## src/rtl/mod_sq_pkg.sv

```systemverilog
// mod_sq_pkg: shared widths and shift encodings for the magnitude-squared
// integrator.
//   sw_width  - width of one per-sample power term after the FRAC truncation
//   aw_width  - accumulator width, wide enough for 2^CNT_W power terms
//   shift_e   - encoding of cfg_shift (right shift of 0/4/8/12 bits)
package mod_sq_pkg;

   typedef enum logic [1:0] {
      SHIFT_0  = 2'd0,
      SHIFT_4  = 2'd1,
      SHIFT_8  = 2'd2,
      SHIFT_12 = 2'd3
   } shift_e;

   // I^2 + Q^2 needs 2*in_w+1 bits; the FRAC truncation drops frac of them.
   function automatic int sw_width(input int in_w, input int frac);
      return 2 * in_w + 1 - frac;
   endfunction

   function automatic int aw_width(input int in_w, input int frac, input int cnt_w);
      return sw_width(in_w, frac) + cnt_w;
   endfunction

endpackage

```

## src/rtl/mod_sq_sat_shift.sv

```systemverilog
// mod_sq_sat_shift: combinational precision shift plus saturation.
//   acc   in  AW     integrated power
//   shift in  2      right shift of 4*shift bits
//   data  out OUT_W  shifted value, all ones when it does not fit
//   sat   out 1      data was clipped
module mod_sq_sat_shift
   import mod_sq_pkg::*;
#(
   parameter int AW    = 33,
   parameter int OUT_W = 24
) (
   input  logic [AW-1:0]    acc,
   input  logic [1:0]       shift,
   output logic [OUT_W-1:0] data,
   output logic             sat
);

   logic [AW-1:0] r;

   always_comb begin
      r = acc;
      case (shift_e'(shift))
         SHIFT_0:  r = acc;
         SHIFT_4:  r = acc >> 4;
         SHIFT_8:  r = acc >> 8;
         SHIFT_12: r = acc >> 12;
         default:  r = acc;
      endcase
   end

   always_comb begin
      data = r[OUT_W-1:0];
      sat  = 1'b0;
      // Any set bit above OUT_W means R >= 2^OUT_W.
      if (|r[AW-1:OUT_W]) begin
         data = '1;
         sat  = 1'b1;
      end
   end

endmodule

```

## src/rtl/mod_squared_integ.sv

```systemverilog
// mod_squared_integ: pipelined |I|^2+|Q|^2 with non-coherent integration over
// cfg_int_len+1 samples, precision shift and saturation, valid/ready output.
//   clk, rst          clock, asynchronous active-high reset
//   cfg_int_len       window length minus one, latched at window start
//   cfg_shift         output shift (4*cfg_shift bits), latched at window start
//   s_valid/s_ready   input handshake; s_i, s_q signed samples
//   m_valid/m_ready   output handshake; m_data power, m_sat clip flag
// Pipeline: S1 squares, S2 sum/truncate, S3 accumulate + output register.
// All stages advance together on en = !m_valid || m_ready.
module mod_squared_integ
   import mod_sq_pkg::*;
#(
   parameter int IN_W  = 16,
   parameter int FRAC  = 4,
   parameter int CNT_W = 4,
   parameter int OUT_W = 24
) (
   input  logic                   clk,
   input  logic                   rst,
   input  logic [CNT_W-1:0]       cfg_int_len,
   input  logic [1:0]             cfg_shift,
   input  logic                   s_valid,
   output logic                   s_ready,
   input  logic signed [IN_W-1:0] s_i,
   input  logic signed [IN_W-1:0] s_q,
   output logic                   m_valid,
   input  logic                   m_ready,
   output logic [OUT_W-1:0]       m_data,
   output logic                   m_sat
);

   localparam int SW = sw_width(IN_W, FRAC);
   localparam int AW = aw_width(IN_W, FRAC, CNT_W);

   logic                   en;
   logic signed [2*IN_W-1:0] i_ext, q_ext;

   logic                   v1, v2;
   logic [2*IN_W-1:0]      sq_i, sq_q;
   logic [SW-1:0]          p;

   logic [AW-1:0]          acc;
   logic [CNT_W-1:0]       cnt, len_l;
   logic [1:0]             shift_l;

   logic                   first, last;
   logic [CNT_W-1:0]       eff_len;
   logic [1:0]             eff_shift;
   logic [AW-1:0]          total;
   logic [OUT_W-1:0]       res_data;
   logic                   res_sat;

   assign en      = !m_valid || m_ready;
   assign s_ready = en;

   // Full-width signed operands; the square of -2^(IN_W-1) is exact in 2*IN_W bits.
   assign i_ext = {{IN_W{s_i[IN_W-1]}}, s_i};
   assign q_ext = {{IN_W{s_q[IN_W-1]}}, s_q};

   // The first sample of a window uses live cfg values, so the window
   // closing decision is correct even when cfg_int_len is 0.
   always_comb begin
      first     = (cnt == '0);
      eff_len   = first ? cfg_int_len : len_l;
      eff_shift = first ? cfg_shift   : shift_l;
      last      = (cnt == eff_len);
      total     = acc + {{(AW-SW){1'b0}}, p};
   end

   mod_sq_sat_shift #(
      .AW    (AW),
      .OUT_W (OUT_W)
   ) u_sat_shift (
      .acc   (total),
      .shift (eff_shift),
      .data  (res_data),
      .sat   (res_sat)
   );

   always_ff @(posedge clk or posedge rst) begin
      if (rst) begin
         v1      <= 1'b0;
         v2      <= 1'b0;
         sq_i    <= '0;
         sq_q    <= '0;
         p       <= '0;
         acc     <= '0;
         cnt     <= '0;
         len_l   <= '0;
         shift_l <= '0;
         m_valid <= 1'b0;
         m_data  <= '0;
         m_sat   <= 1'b0;
      end else if (en) begin
         // S1
         v1   <= s_valid;
         sq_i <= i_ext * i_ext;
         sq_q <= q_ext * q_ext;
         // S2
         v2 <= v1;
         p  <= SW'(({1'b0, sq_i} + {1'b0, sq_q}) >> FRAC);
         // S3: handshake clears, a same-cycle load below keeps m_valid high
         if (m_ready) m_valid <= 1'b0;
         if (v2) begin
            if (first) begin
               len_l   <= cfg_int_len;
               shift_l <= cfg_shift;
            end
            if (last) begin
               m_valid <= 1'b1;
               m_data  <= res_data;
               m_sat   <= res_sat;
               acc     <= '0;
               cnt     <= '0;
            end else begin
               acc <= total;
               cnt <= cnt + CNT_W'(1);
            end
         end
      end
   end

endmodule

```

## config.mk

```make
export PLATFORM = ihp-sg13g2
export DESIGN_NAME = mod_squared_integ
export DESIGN_NICKNAME = d
export VERILOG_FILES = /design/src/rtl/mod_sq_pkg.sv /design/src/rtl/mod_sq_sat_shift.sv /design/src/rtl/mod_squared_integ.sv
export SDC_FILE = /design/constraint.sdc
export NUM_CORES = 2
export LEC_CHECK = 0
export BUFFER_PORTS_ARGS = -buffer_cell sg13g2_buf_2
export CAP_MARGIN = 15
export CORE_ASPECT_RATIO = 0.7
export CORE_MARGIN = 17
export CORE_UTILIZATION = 50
export DETAILED_ROUTE_END_ITERATION = 7
export HOLD_SLACK_MARGIN = 0.08
export PLACE_DENSITY = 0.68
export SYNTH_ARGS = -nofsm -noshare
export SYNTH_HDL_FRONTEND = slang
export SYNTH_HIERARCHICAL = 1
export SYNTH_SLANG_ARGS = --single-unit
```

## constraint.sdc

```tcl
create_clock -name clk -period 5.7 [get_ports clk]
set_input_delay 0.855 -clock clk [delete_from_list [all_inputs] [get_ports clk]]
set_output_delay 0.855 -clock clk [all_outputs]
set_load 0.01 [all_outputs]
```

==> summary.md <==
| Metric | Value |
|---|---|
| Status | finished, violations left |
| Failing checks | max-fanout violations |
| Reg power frac | 19.2% |
| Largest net degree at the start of global routing | 17 |
| Internal power | 8.414 mW |
| Number of global-route vias before repair | 34.43k |
| Worst Path Buf+Inv | 5 |
| Vias post-DR | 34.81k |
| Share of layout cells above drive strength 1 | 2.809% |
| Row cnt | 77 |
| Nets | 5382 |
| Initial Util | 50.51% |
| Avg Cell Area, Syn | 11.23 um^2 |
| CTS root buf | buf_16 |
| Routed len/inst | 25.58 um |
| Max Cap Violations | 0 |
| 1st-pass router iterations | 7 |
| Mapped Nets | 5529 |
| Chip height | 327.7 um |
| Unrepaired setup endpoints after global routing | no |
| GR Util All Layers | 11.47% |
| Area delta synth->final | -0.2091% |
| Clock Path Buffers | 3 |
| Peak supply drop | 11910 uV |
| Kind of critical path | input port to register |
| CP max FO | 8 |
| Worst Hold Class | register to register |
| Initial antenna violation count | 0 |
| Placer Congestion | 0.5071 |
| Cts repair resizes | 0 |
| Top Usage Layer GRT | Metal2 |
| Warnings from Yosys | 4 |
| Metal2 usage | 23.50% |
| Dpl ws | 205.4 ps |
| Finished Layout Cells | 5340 |
| Final Max Slew Viols | 0 |
| Crit path max-delay cell type | a221oi_1 |
| Final worst slack | 398.2 ps |
| Cell count after synthesis | 5487 |
| Grt total ovfl | 0 |
| Clk_skew | 16.32 ps |
| First-pass GRT wire length | 213700 um |
| Main synth FF type | dfrbpq_1 |
| CTS Hold Bufs | 0 |
| Syn Std Cell Area | 0.06160 mm^2 |
| PD cells | 251.4 mW/mm^2 |
| Dpl hpwl | 113800 um |
| Tapcell count | 0 |
| Starting DRC count in detailed routing | 1935 |
| Count of unique library cells instantiated by Yosys | 37 |
| Crit end category | register |
| CP Data Arrival Time | 5460 ps |
| Final core utilization | 50.40% |
| Fmax | 188.6 MHz |
| Metal3 GRT Util | 22.09% |
| Clock slew at reported path FFs | 20 ps |
| Dpl cells | 5285 |
| Sw power | 7.034 mW |
| Metal4 Use GR | 0.1590% |
| Clk pwr share | 11.0% |
| Fill count | 7556 |
| Worst-Margin Slew | 744.4 ps |
| I/O Buffers | 68 |
| Clock latency on the worst-skew pair | 290 ps |
| Detailed Route WL | 136600 um |
| Die area | 0.1486 mm^2 |
| Crit path largest cell delay | 290 ps |
| N_diodes | 0 |
| Hold slack | 295.1 ps |
| Switching share of power | 45.52% |
| Clock sink total | 158 |
| Placed Area | 0.05921 mm^2 |
| Post-route ant nets | 0 |
| Vias/cell | 6.518 |
| Critical path required time | 5860 ps |
| Final setup TNS | 0 ps |
| Core footprint | 0.1220 mm^2 |
| CP delay by family, top | compound AO/OA/AOI/OAI gates |
| Most frequent CP cell | o21ai_1 |
| Ports | 69 |
| CTS tree | done |
| Post-route clock period utilization | 93.01% |
| Final Hold Viols | 0 |
| Final instance area | 0.06147 mm^2 |
| Combinational share of power | 69.9% |
| DRC Markers | 0 |
| Max-slew headroom at the worst pin | 70.31% |
| Die width | 453.5 um |
| Worst reg-to-reg setup slack | 590 ps |
| Pins over their fanout limit | 1 |
| H-Tree Depth | 5 |
| Cts bufs inserted | 49 |
| Startpoint types | input port |
| Leakage | 4027 nW |
| FF+latch count, synth | 158 |
| Final setup violation count | 0 |
| Sequential area share after synthesis | 12.57% |
| Total power draw | 15.45 mW |
| Min Tclk post-route | 5302 ps |
-- timing repair --
item	4_1_cts	5_1_grt
setup buffers	0	4
setup endpoints to repair	0	3
hold endpoints to repair	0	0
-- flip-flops by register name, indices dropped and copies added (netlist names), 2 cells and up --
| name | flops |
|---|---|
| len_l | 4 |
| shift_l | 2 |
| p | 29 |
| sq_q | 29 |
| acc | 33 |
| m_data | 24 |
| cnt | 4 |
| sq_i | 29 |
-- worst min-delay path: cells and delay by family, from the launching register on --
family           cells  cell delay, ps
AND/OR/NAND/NOR      1              40
flip-flops           1             180
AO/OA/AOI/OAI        1              40
-- power by group through the flow --
stage | combinational [mW] | sequential, mW | clock [mW]
after floorplan | 9.09 | 2.69 | 0
after global placement | 10.5 | 2.96 | 0
after detailed placement | 10.7 | 2.97 | 0
after CTS | 10.7 | 2.96 | 1.70
after global routing | 12.0 | 3.02 | 1.75
final | 10.8 | 2.96 | 1.69
-- path summary, 6_finish.rpt --
path	startpoint	endpoint	cells after the start
worst min register to register	sq_i[2]$_DFFE_PP0P_	sq_i[2]$_DFFE_PP0P_	2
min in group asynchronous	rst	len_l[0]$_DFFE_PP0P_	2
worst min-delay path	sq_i[2]$_DFFE_PP0P_	sq_i[2]$_DFFE_PP0P_	2
worst max register to register	p[0]$_DFFE_PP0P_	m_data[12]$_DFFE_PP0P_	31
worst max-delay path	s_i[2]	sq_i[28]$_DFFE_PP0P_	31
max in group asynchronous	rst	sq_q[9]$_DFFE_PP0P_	7
-- layout make-up --
type	instances	area [um^2]	share of cell area, %
Sequential cell	158	7740	12.59
Timing Repair Buffer	450	3424	5.570
Multi-Input combinational cell	4466	46900	76.30
Clock buffer	49	2223	3.616
Clock inverter	2	10.89	0.01771
Inverter	215	1170	1.904
-- layer usage --
metal	routed length (um)	vias up
Metal4	4477	35
Metal5	571	-
Metal1	-	17870
Metal2	61050	16040
Metal3	70480	866
-- cells in the final DEF (no fill, tap or decap), drive strengths merged --
| master | Yosys | final |
|---|---|---|
| xnor2 | 702 | 702 |
| nand2 | 668 | 668 |
| o21ai | 619 | 619 |
| buf | 648 | 499 |
| nor2 | 493 | 493 |
| a21oi | 407 | 407 |
| xor2 | 278 | 278 |
| inv | 215 | 217 |
| dfrbpq | 158 | 158 |
| nand2b | 152 | 152 |
| nand3 | 146 | 146 |
| and2 | 137 | 137 |
| a22oi | 130 | 130 |
| a21o | 113 | 113 |
| mux2 | 105 | 105 |
| or2 | 90 | 90 |
| nor3 | 86 | 86 |
| nor2b | 83 | 83 |
| a221oi | 75 | 75 |
| nand4 | 61 | 61 |
| and3 | 26 | 26 |
| mux4 | 21 | 21 |
| nor4 | 21 | 21 |
| nand3b | 20 | 20 |
| or3 | 19 | 19 |
| or4 | 9 | 9 |
| and4 | 5 | 5 |
-- kinds of logic after synthesis --
logic type / Yosys count / share of synthesized area, %
compound gates: 1344 / 21.55
xor+xnor: 980 / 23.09
buf+inv: 863 / 11.29
flops: 158 / 12.57
mux: 126 / 4.392
simple gates: 2016 / 27.11
-- cell usage after synthesis (105+ instances only) --
cell type | n | area share [%]
buf_1 | 490 | 5.8
xnor2_1 | 702 | 17
and2_1 | 136 | 2.0
xor2_1 | 278 | 6.6
a22oi_1 | 130 | 2.3
inv_1 | 215 | 1.9
mux2_1 | 105 | 3.1
a21o_1 | 112 | 2.3
nand2_1 | 666 | 7.8
nand3_1 | 146 | 2.2
a21oi_1 | 402 | 5.9
nand2b_1 | 152 | 2.2
nor2_1 | 493 | 5.8
dfrbpq_1 | 158 | 13
o21ai_1 | 619 | 9.1
No activity file was read; power rests on OpenSTA's default activity.
